===== config.mk =====
export PLATFORM = ihp-sg13g2
export DESIGN_NAME = adder_bist_3_4bits
export DESIGN_NICKNAME = d
export VERILOG_FILES = /design/src/rtl/adder_bist_3_4bits.sv
export SDC_FILE = /design/constraint.sdc
export NUM_CORES = 1
export LEC_CHECK = 0
export BUFFER_PORTS_ARGS = -buffer_cell sg13g2_buf_2
export CORE_ASPECT_RATIO = 1.5
export CORE_MARGIN = 20
export CORE_UTILIZATION = 40
export CTS_CLUSTER_DIAMETER = 150
export DETAILED_ROUTE_END_ITERATION = 16
export REMOVE_ABC_BUFFERS = 1
export SYNTH_ARGS = -nofsm -noshare
export SYNTH_HDL_FRONTEND = slang
export SYNTH_SLANG_ARGS = --single-unit

===== constraint.sdc =====
create_clock -name clk -period 2.95 [get_ports clk]
set_input_delay 0.295 -clock clk [delete_from_list [all_inputs] [get_ports clk]]
set_output_delay 0.295 -clock clk [all_outputs]
set_load 0.02 [all_outputs]

===== src/rtl/adder_bist_3_4bits.sv =====
// adder_bist_3_4bits: built-in self-test controller for a three-operand
// 4-bit adder with carry-in and two weight-16 carry-outs.
// It drives registered operand vectors, waits SETTLE_CYCLES, checks the
// returned sum against the golden total, and reports pass/err_count/fail_vec.
// Optional feature macro: ADDER_BIST_EXHAUSTIVE_EN replaces the 16-bit LFSR
// vector source with a 13-bit counter sweeping all 8192 vectors.
module adder_bist_3_4bits #(
    parameter logic [15:0] SEED          = 16'hACE1,
    parameter int unsigned SETTLE_CYCLES = 1
) (
    input  logic        clk,
    input  logic        reset,
    input  logic        start,
    input  logic [7:0]  num_vectors,
    output logic [3:0]  in1,
    output logic [3:0]  in2,
    output logic [3:0]  in3,
    output logic        cin,
    input  logic [3:0]  sum,
    input  logic        cout_1,
    input  logic        cout_2,
    output logic        busy,
    output logic        done,
    output logic        pass,
    output logic [7:0]  err_count,
    output logic [12:0] fail_vec
);

    typedef enum logic [1:0] {
        ST_IDLE   = 2'd0,
        ST_SETTLE = 2'd1,
        ST_CHECK  = 2'd2,
        ST_DONE   = 2'd3
    } state_t;

    localparam logic [3:0] SETTLE_LAST = 4'(SETTLE_CYCLES - 32'd1);

`ifdef ADDER_BIST_EXHAUSTIVE_EN
    localparam int SRC_W = 13;
    localparam logic [SRC_W-1:0] SRC_INIT = 13'd0;

    // Exhaustive sweep: the vector source is a plain up-counter.
    function automatic logic [SRC_W-1:0] src_step(input logic [SRC_W-1:0] s);
        return s + 13'd1;
    endfunction
`else
    localparam int SRC_W = 16;
    // A zero seed would lock the LFSR, so it falls back to the default seed.
    localparam logic [SRC_W-1:0] SRC_INIT = (SEED == 16'h0000) ? 16'hACE1 : SEED;

    // Fibonacci LFSR, taps x^16+x^14+x^13+x^11+1, shifting towards bit 0.
    function automatic logic [SRC_W-1:0] src_step(input logic [SRC_W-1:0] s);
        return {s[0] ^ s[2] ^ s[3] ^ s[5], s[15:1]};
    endfunction
`endif

    // Golden total of the applied vector {cin,in3,in2,in1}, 7 bits wide.
    function automatic logic [6:0] golden_total(input logic [12:0] v);
        return {3'b000, v[3:0]} + {3'b000, v[7:4]} + {3'b000, v[11:8]} + {6'b000000, v[12]};
    endfunction

    // Total reported by the adder under test; each carry-out weighs 16.
    function automatic logic [6:0] observed_total(input logic [3:0] s,
                                                  input logic       c1,
                                                  input logic       c2);
        return {3'b000, s} + {2'b00, c1, 4'b0000} + {2'b00, c2, 4'b0000};
    endfunction

    state_t            state_r;
    state_t            state_s;
    logic [SRC_W-1:0]  src_r;
    logic [SRC_W-1:0]  src_s;
    logic [SRC_W-1:0]  src_adv_s;
    logic [13:0]       idx_r;
    logic [13:0]       idx_s;
    logic [13:0]       n_r;
    logic [13:0]       n_s;
    logic [13:0]       n_start_s;
    logic [3:0]        settle_cnt_r;
    logic [3:0]        settle_cnt_s;
    logic [12:0]       vec_r;
    logic [12:0]       vec_s;
    logic [12:0]       init_vec_s;
    logic [7:0]        err_r;
    logic [7:0]        err_s;
    logic [12:0]       fail_r;
    logic [12:0]       fail_s;
    logic              done_r;
    logic              done_s;
    logic              pass_r;
    logic              pass_s;
    logic              busy_r;
    logic              mismatch_s;
    logic              last_s;

`ifdef ADDER_BIST_EXHAUSTIVE_EN
    assign n_start_s = 14'd8192;
`else
    assign n_start_s = {6'd0, num_vectors};
`endif

    assign src_adv_s  = src_step(src_r);
    assign init_vec_s = SRC_INIT[12:0];
    assign mismatch_s = (observed_total(sum, cout_1, cout_2) != golden_total(vec_r));
    assign last_s     = ((idx_r + 14'd1) == n_r);

    // State register with synchronous reset.
    always_ff @(posedge clk) begin
        if (reset) begin
            state_r <= ST_IDLE;
        end else begin
            state_r <= state_s;
        end
    end

    // Next-state logic; start is only honoured in IDLE and DONE.
    always_comb begin
        state_s = state_r;
        case (state_r)
            ST_IDLE, ST_DONE: begin
                if (start) begin
                    state_s = (n_start_s == 14'd0) ? ST_DONE : ST_SETTLE;
                end else begin
                    state_s = state_r;
                end
            end
            ST_SETTLE: begin
                if (settle_cnt_r == SETTLE_LAST) begin
                    state_s = ST_CHECK;
                end else begin
                    state_s = ST_SETTLE;
                end
            end
            ST_CHECK: begin
                if (last_s) begin
                    state_s = ST_DONE;
                end else begin
                    state_s = ST_SETTLE;
                end
            end
            default: begin
                state_s = ST_IDLE;
            end
        endcase
    end

    // Datapath and output next values, chosen by the current state.
    always_comb begin
        src_s        = src_r;
        idx_s        = idx_r;
        n_s          = n_r;
        settle_cnt_s = settle_cnt_r;
        vec_s        = vec_r;
        err_s        = err_r;
        fail_s       = fail_r;
        done_s       = done_r;
        pass_s       = pass_r;
        case (state_r)
            ST_IDLE, ST_DONE: begin
                if (start) begin
                    src_s        = SRC_INIT;
                    idx_s        = 14'd0;
                    n_s          = n_start_s;
                    settle_cnt_s = 4'd0;
                    err_s        = 8'd0;
                    fail_s       = 13'd0;
                    if (n_start_s == 14'd0) begin
                        // Empty run: report a clean result straight away.
                        done_s = 1'b1;
                        pass_s = 1'b1;
                    end else begin
                        vec_s  = init_vec_s;
                        done_s = 1'b0;
                        pass_s = 1'b0;
                    end
                end else begin
                    done_s = done_r;
                end
            end
            ST_SETTLE: begin
                if (settle_cnt_r == SETTLE_LAST) begin
                    settle_cnt_s = 4'd0;
                end else begin
                    settle_cnt_s = settle_cnt_r + 4'd1;
                end
            end
            ST_CHECK: begin
                src_s = src_adv_s;
                if (mismatch_s) begin
                    err_s = (err_r == 8'hFF) ? 8'hFF : (err_r + 8'd1);
                    if (err_r == 8'd0) begin
                        fail_s = vec_r;
                    end else begin
                        fail_s = fail_r;
                    end
                end else begin
                    err_s = err_r;
                end
                if (last_s) begin
                    // Operands keep the last vector while in DONE.
                    done_s = 1'b1;
                    pass_s = (err_s == 8'd0);
                end else begin
                    vec_s = src_adv_s[12:0];
                    idx_s = idx_r + 14'd1;
                end
            end
            default: begin
                done_s = done_r;
            end
        endcase
    end

    // Datapath and output registers; reset clears every output.
    always_ff @(posedge clk) begin
        if (reset) begin
            src_r        <= '0;
            idx_r        <= 14'd0;
            n_r          <= 14'd0;
            settle_cnt_r <= 4'd0;
            vec_r        <= 13'd0;
            err_r        <= 8'd0;
            fail_r       <= 13'd0;
            done_r       <= 1'b0;
            pass_r       <= 1'b0;
            busy_r       <= 1'b0;
        end else begin
            src_r        <= src_s;
            idx_r        <= idx_s;
            n_r          <= n_s;
            settle_cnt_r <= settle_cnt_s;
            vec_r        <= vec_s;
            err_r        <= err_s;
            fail_r       <= fail_s;
            done_r       <= done_s;
            pass_r       <= pass_s;
            busy_r       <= (state_s == ST_SETTLE) || (state_s == ST_CHECK);
        end
    end

    assign in1       = vec_r[3:0];
    assign in2       = vec_r[7:4];
    assign in3       = vec_r[11:8];
    assign cin       = vec_r[12];
    assign busy      = busy_r;
    assign done      = done_r;
    assign pass      = pass_r;
    assign err_count = err_r;
    assign fail_vec  = fail_r;

endmodule


==> results of run 1 <==
-- power by group --
group | internal (uW) | switching (uW)
clock | 826 | 366
combinational | 99.6 | 197
sequential | 1540 | 28.3
total | 2460 | 592
-- worst max path at each step --
stage,start,end
global route,idx_r[1],vec_r[8]
finish,idx_r[1],vec_r[9]
CTS,idx_r[1],vec_r[9]
global placement,idx_r[1],vec_r[8]
floorplan,idx_r[1],idx_r[1]
detailed placement,idx_r[1],vec_r[1]
-- tightest hold or removal path: stages --
cell     delay, ns
buf_2         0.06
nand2_1       0.03
a21oi_1       0.05
-- flip-flops by register name, summed over array words and instances (netlist names) --
register / flops
settle_cnt_r: 4
fail_vec: 13
vec_r: 13
n_r: 8
state_r: 2
err_count: 8
idx_r: 14
src_r: 16
pass: 1
busy: 1
done: 1
-- cell families (layout without fill, tap and decap cells) --
group | count (synthesis) | in the layout
other | 1 | 81
multiplexers | 3 | 3
XOR/XNOR | 30 | 30
flip-flops | 81 | 81
AO/OA/AOI/OAI | 163 | 163
AND/OR/NAND/NOR | 263 | 263
buffers and inverters | 84 | 152
-- cells in the final DEF, fill, tap and decap left out, drive strengths merged --
master    n
buf     114
dfrbpq   81
tiehi    81
a21oi    75
nand2    62
nor2     58
o21ai    49
inv      38
nand3    37
nor3     27
a22oi    24
and2     22
xnor2    18
xor2     12
a221oi   12
or2      10
nor2b     9
nand4     8
nand3b    8
nor4      7
nand2b    6
or4       3
mux2      3
or3       3
a21o      3
and3      2
and4      1
-- routing by layer --
| metal | global-route usage | vias up | wire length, um |
|---|---|---|---|
| Metal1 | - | 2430 | - |
| Metal2 | 0.1810 | 2123 | 10280 |
| Metal3 | 0.09271 | 85 | 7033 |
| Metal4 | 0.003129 | 0 | 594 |
| Metal5 | 0 | - | 0 |
-- layout make-up --
cell class / count / area share
multi-input cells: 459 / 0.4174
flip-flops and latches: 81 / 0.3662
repair buffers: 97 / 0.07384
clock buffers: 17 / 0.06916
tie cells: 81 / 0.05425
inverters: 23 / 0.01155
clock inverters: 15 / 0.007535
-- through the flow --
step / hold slack, ns / instances / utilization / power [uW]
2_1_floorplan: 0.2755 / 644 / - / 1763
3_3_place_gp: 0.2837 / 741 / 0.4453 / 1866
3_5_place_dp: 0.2898 / 741 / 0.4453 / 1873
4_1_cts: 0.1606 / 773 / 0.4822 / 3078
5_1_grt: 0.1620 / 773 / 0.4822 / 3167
6_report: 0.1777 / 773 / 0.4822 / 3056
==> run_results.csv, run 1 <==
group,metric,value,unit
run_status,status,"complete, but fails checks",
run_status,violations,"max-fanout violations",
synth,synth_compound_area_frac,0.1787,
drt,drc,0,
global_routing,grt_overflow_total,0,
setup_path,path_cells,"nand4_1 > nor4_2 > and2_1 > nand3_1 > a221oi_1 > nand3_1 > or2_1 > nand2_2 > buf_1 > nand2_2 > a21oi_2",
synth,synth-seq-cells,81,
clocking,htreeDepth,4,
sta,fin_setup_tns,0,ns
setup_path,start_kind,"flip-flop",
clocking,cts_resized,0,
synth,synth_cells,625,
power_and_ir_drop,leakage,0.7773,uW
worst_hold_path,hp-class,"in -> reg",
cells_and_area,fin_area,0.01084,sq mm
clocking,cts_setup_buffers,0,
setup_path,cp.buffers_inverters,1,
setup_path,path_class,"reg -> reg",
synth,synthSimpleGateAreaFrac,0.2574,
setup_path,endpoint_kind,"flip-flop",
floorplanning,die_w,164.2,um
synth,synthXorXnorAreaFrac,0.04709,
setup_path,cp.arrival,2.46,ns
worst_hold_path,worstHoldStart,"num_vectors[0]",
global_routing,grt_max_degree,17,
place,placedInstanceArea,0.01000,sq mm
setup_path,cp_num_cells,11,
clocking,cts_buffers,17,
worst_hold_path,whs_endpoint,"n_r[0]",
setup_path,rr_worst_depth,11,
clocking,cts_hold_buf,0,
drt,via_per_inst,6.000,
cells_and_area,fillers,1341,
synth,netlist-cell-type-count,35,
cells_and_area,nets,777,
floorplanning,die-height,226.2,um
sta,min_period,2.293,ns
clocking,clk_pin_slew,0.03,ns
cells_and_area,register_area,0.003968,sq mm
synth,ys_seq_area_frac,0.4291,
sta,slew_headroom,0.8818,
setup_path,worstReg2RegEnd,"vec_r[9]",
clocking,clk_path_buf_depth,2,
setup_path,cp.required,3.12,ns
floorplanning,num_rows,48,
cells_and_area,num_antenna_cells,0,
floorplanning,die_area,0.03713,sq mm
setup_path,critPathSlowestCell,"buf_1",
synth,synth_area_leaders,"dfrbpq_1, a21oi_1, o21ai_1",
sta,setup_slack,0.6568,ns
global_routing,antenna_found_initial,0,
drt,ant_nets,0,
power_and_ir_drop,peakVddDrop,6.658,mV
power_and_ir_drop,p_per_area,282.1,mW/mm^2
place,gp_congestion,0.4964,
place,post-place-ws,0.6389,ns
clocking,root_buffer,"buf_8",
drt,vias,4638,
job,cap_violations,0,
setup_path,worstReg2RegStart,"idx_r[1]",
clocking,cts.sinks,81,
drt,dr.pass1.iters,4,
sta,setup_violations,0,
drt,wire_per_inst,23.16,um
sta,worst_pin_slew,0.2963,ns
synth,synthMuxAreaShare,0.005886,
floorplanning,core,0.02247,sq mm
worst_hold_path,hold_depth,3,
sta,finClkSkew,0.008770,ns
sta,fmax,436.1,MHz
floorplanning,start_util,0.4116,
sta,hold_viol_final,0,
sta,min_period_over_period,0.7774,
cells_and_area,multi_input_area,0.004523,sq mm
global_routing,grt_pass1_vias,4471,
clocking,worstSkewPairLatency,0.30,ns
synth,synth_comb_area_leader,"simple AND/OR/NAND/NOR gates",
cells_and_area,syn2layout_area_growth,17.17,%
sta,drv_fanout,1,
floorplanning,ios,54,
setup_path,rrSetupSlack,0.66,ns
synth,synth_top_area_cell,"dfrbpq_1",
setup_path,path_max_fanout,8,
drt,drtIter0Drc,262,
setup_path,cp_top_family,"simple AND/OR/NAND/NOR gates",
synth,synth.most_common_cell,"dfrbpq_1",
synth,synth_top_cells_by_count,"dfrbpq_1, a21oi_1, nand2_1, nor2_1, o21ai_1",
drt,drt-total-wl,17910,um
clocking,cts_tree,"done",
synth,synth_ff_type,"dfrbpq_1",
synth,yosys_warnings,1,
setup_path,slowest_delay,0.27,ns
sta,final_max_slew_viol_count,0,
synth,syn_avg_cell_area,14.80,sq um
synth,synth_top_area_frac,0.4291,
global_routing,track_usage,0.06684,
floorplanning,n_tap_cell,0,
synth,synth_area,0.009248,sq mm
place,hpwl,14260,um
sta,rsz0062_at_grt,"false",
global_routing,grt_pass1_wl,28490,um
cells_and_area,layout-drive-gt1-share,0.1307,
place,portBuffers,53,
(Power assumes the default switching activity.)
==> inputs of run 2 (changes only) <==
- clock period: 2.95 -> 1.93 ns (I/O delays scaled with it)
==> run 2 against run 1 <==
Net effect: the flow still finishes with violations (max-fanout violations); first-iteration DRC count rose by 15%; core utilization rose by 2.9 points; final cell count grew 7.5%; cell area is 5.9% higher; sequential power increased by 52%; critical endpoint is now err_count[2]; highest routed layer is now Metal5.
==> run_results.csv, run 2 (same netlist as run 1, synthesis figures left out) <==
group,metric,value,unit
clocking,cts.sinks,81,
global_routing,grt_max_degree,17,
run_status,status,"complete, but fails checks",
setup_path,endpoint,"err_count[2]",
clocking,root_buffer,"buf_8",
cells_and_area,mostFrequentLayoutCells,"tiehi, buf_1, dfrbpq_1, buf_2, a21oi_1",
setup_path,rrSetupSlack,0.04,ns
cells_and_area,syn2layout_area_growth,24.09,%
setup_path,endpoint_kind,"flip-flop",
drt,wire_per_inst,22.66,um
cells_and_area,nets,835,
place,hpwl,14560,um
worst_hold_path,worstHoldStart,"num_vectors[3]",
floorplanning,num_rows,48,
place,gp_congestion,0.4946,
sta,min_period_over_period,0.9804,
setup_path,cp.required,2.09,ns
floorplanning,die-height,226.2,um
cells_and_area,layout-drive-gt1-share,0.1721,
drt,drc,0,
sta,min_period,1.892,ns
global_routing,grt_pass1_wl,29410,um
sta,drv_fanout,1,
cells_and_area,layout_commonest_cell,"tiehi",
power_and_ir_drop,peakVddDrop,5.539,mV
setup_path,worstReg2RegEnd,"err_count[2]",
global_routing,track_usage,0.06836,
clocking,cts_buffers,17,
clocking,worstSkewPairLatency,0.30,ns
power_and_ir_drop,combPwrFrac,0.114,
cells_and_area,num_antenna_cells,0,
setup_path,path_max_fanout,5,
floorplanning,ios,54,
drt,via_per_inst,5.929,
sta,worst_pin_slew,0.3537,ns
setup_path,rr_worst_depth,14,
sta,fmax,528.5,MHz
floorplanning,start_util,0.4116,
global_routing,grt_pass1_vias,4599,
cells_and_area,top_regs,"src_r (16), idx_r (14)",
place,portBuffers,53,
drt,vias,4927,
sta,setup_violations,0,
setup_path,path_class,"reg -> reg",
sta,rsz0062_at_grt,"true",
floorplanning,core,0.02247,sq mm
floorplanning,die_w,164.2,um
power_and_ir_drop,power_switching,935.8,uW
setup_path,worstReg2RegStart,"vec_r[10]",
drt,ant_nets,0,
setup_path,worstSetupStartpoint,"vec_r[10]",
sta,slew_headroom,0.8589,
floorplanning,n_tap_cell,0,
power_and_ir_drop,power.total,4770,uW
clocking,clk_path_buf_depth,2,
setup_path,cp.arrival,2.05,ns
global_routing,grt_overflow_total,0,
drt,drt-total-wl,18830,um
floorplanning,die_area,0.03713,sq mm
sta,finClkSkew,0.007530,ns
setup_path,start_kind,"flip-flop",
sta,setup_slack,0.03788,ns
global_routing,antenna_found_initial,0,
worst_hold_path,hp-class,"in -> reg",
power_and_ir_drop,power_frac_seq,0.502,
drt,drtIter0Drc,301,
power_and_ir_drop,netSwitchingFraction,0.1962,
drt,dr.pass1.iters,4,
run_status,violations,"max-fanout violations",
power_and_ir_drop,leakage,0.7468,uW
clocking,clk_pin_slew,0.03,ns
place,post-place-ws,-0.002199,ns
power_and_ir_drop,p_int,3833,uW
clocking,htreeDepth,4,
cells_and_area,top_register,"src_r",
sta,hold_viol_final,0,
power_and_ir_drop,clkPwrFrac,0.384,
power_and_ir_drop,p_per_area,415.6,mW/mm^2
clocking,cts_hold_buf,0,
cells_and_area,largest_register_ffs,16,
clocking,cts_tree,"done",
sta,final_max_slew_viol_count,0,
job,cap_violations,0,
[run 2: cell types whose count changed in the layout (fill, tap and decap cells not counted), moves of 3 or more]
cell	before	now
buf_8	1	8
nand2_2	8	11
dfrbpq_1	81	71
nor3_2	7	10
nor3_1	20	17
nand2_1	54	51
buf_2	53	66
buf_1	44	79
dfrbpq_2	0	10
buf_4	0	3
[run 2: how the worst min path moves through the flow]
stage              endpoint  slack, ns  cells after the start
2_1_floorplan     vec_r[12]       0.24                      1
3_3_place_gp   fail_vec[11]       0.28                      2
3_5_place_dp    fail_vec[3]       0.29                      2
4_1_cts              n_r[3]       0.06                      3
5_1_grt              n_r[6]       0.06                      3
6_report             n_r[3]       0.08                      3
[run 2: area by class of cell]
cell class                 instances  area, sq um
inverter                          23        125.2
clock inverter                    15        81.65
tie                               81        587.9
clock buffer                      17        749.3
multi-input combinational        459         4565
timing repair buffer             155         1381
sequential                        81         3986
fill                            1310        10990
[run 2: power groups by stage]
| stage | combinational, uW | sequential (uW) | clock [uW] |
|---|---|---|---|
| floorplan | 271 | 2420 | 0 |
| global placement | 491 | 2410 | 0 |
| detailed placement | 500 | 2410 | 0 |
| CTS | 506 | 2390 | 1870 |
| global route | 599 | 2400 | 1940 |
| finish | 544 | 2390 | 1830 |
[run 2: routing by layer]
metal | track usage | vias up | wire (um)
Metal5 | 0 | - | 23
Metal2 | 0.1918 | 2210 | 10790
Metal4 | 0 | 3 | 893
Metal3 | 0.09204 | 172 | 7127
Metal1 | - | 2542 | -
[run 2: what timing repair did]
action                     in CTS  in global routing
resized for setup               1                 27
pin swaps                       0                 26
setup endpoints to repair       1                 48
setup buffers                   0                 25
[run 2: critical path, cell delays in order (launching register included)]
cell and delay [ns]:
dfrbpq_2 0.20, buf_1 0.09, o21ai_1 0.16, buf_2 0.13
nand4_1 0.12, nand3_1 0.08, a221oi_1 0.06, nor3_2 0.19
buf_1 0.11, buf_1 0.08, nor2_1 0.09, o21ai_1 0.18
o21ai_1 0.09, and2_1 0.08, nor3_1 0.09
[run 2: metrics by stage]
stage               hold slack [ns]  setup TNS [ns]  utilization  instance area [sq um]  std cells
global placement             0.2836               0       0.4604                  10340        774
CTS                         0.06002               0       0.4977                  11180        806
finish                      0.07891               0       0.5107                  11480        831
global route                0.05639         -0.4644       0.5107                  11480        831
floorplan                    0.2429          -4.816            -                   9204        644
detailed placement           0.2860       -0.002199       0.4604                  10340        774
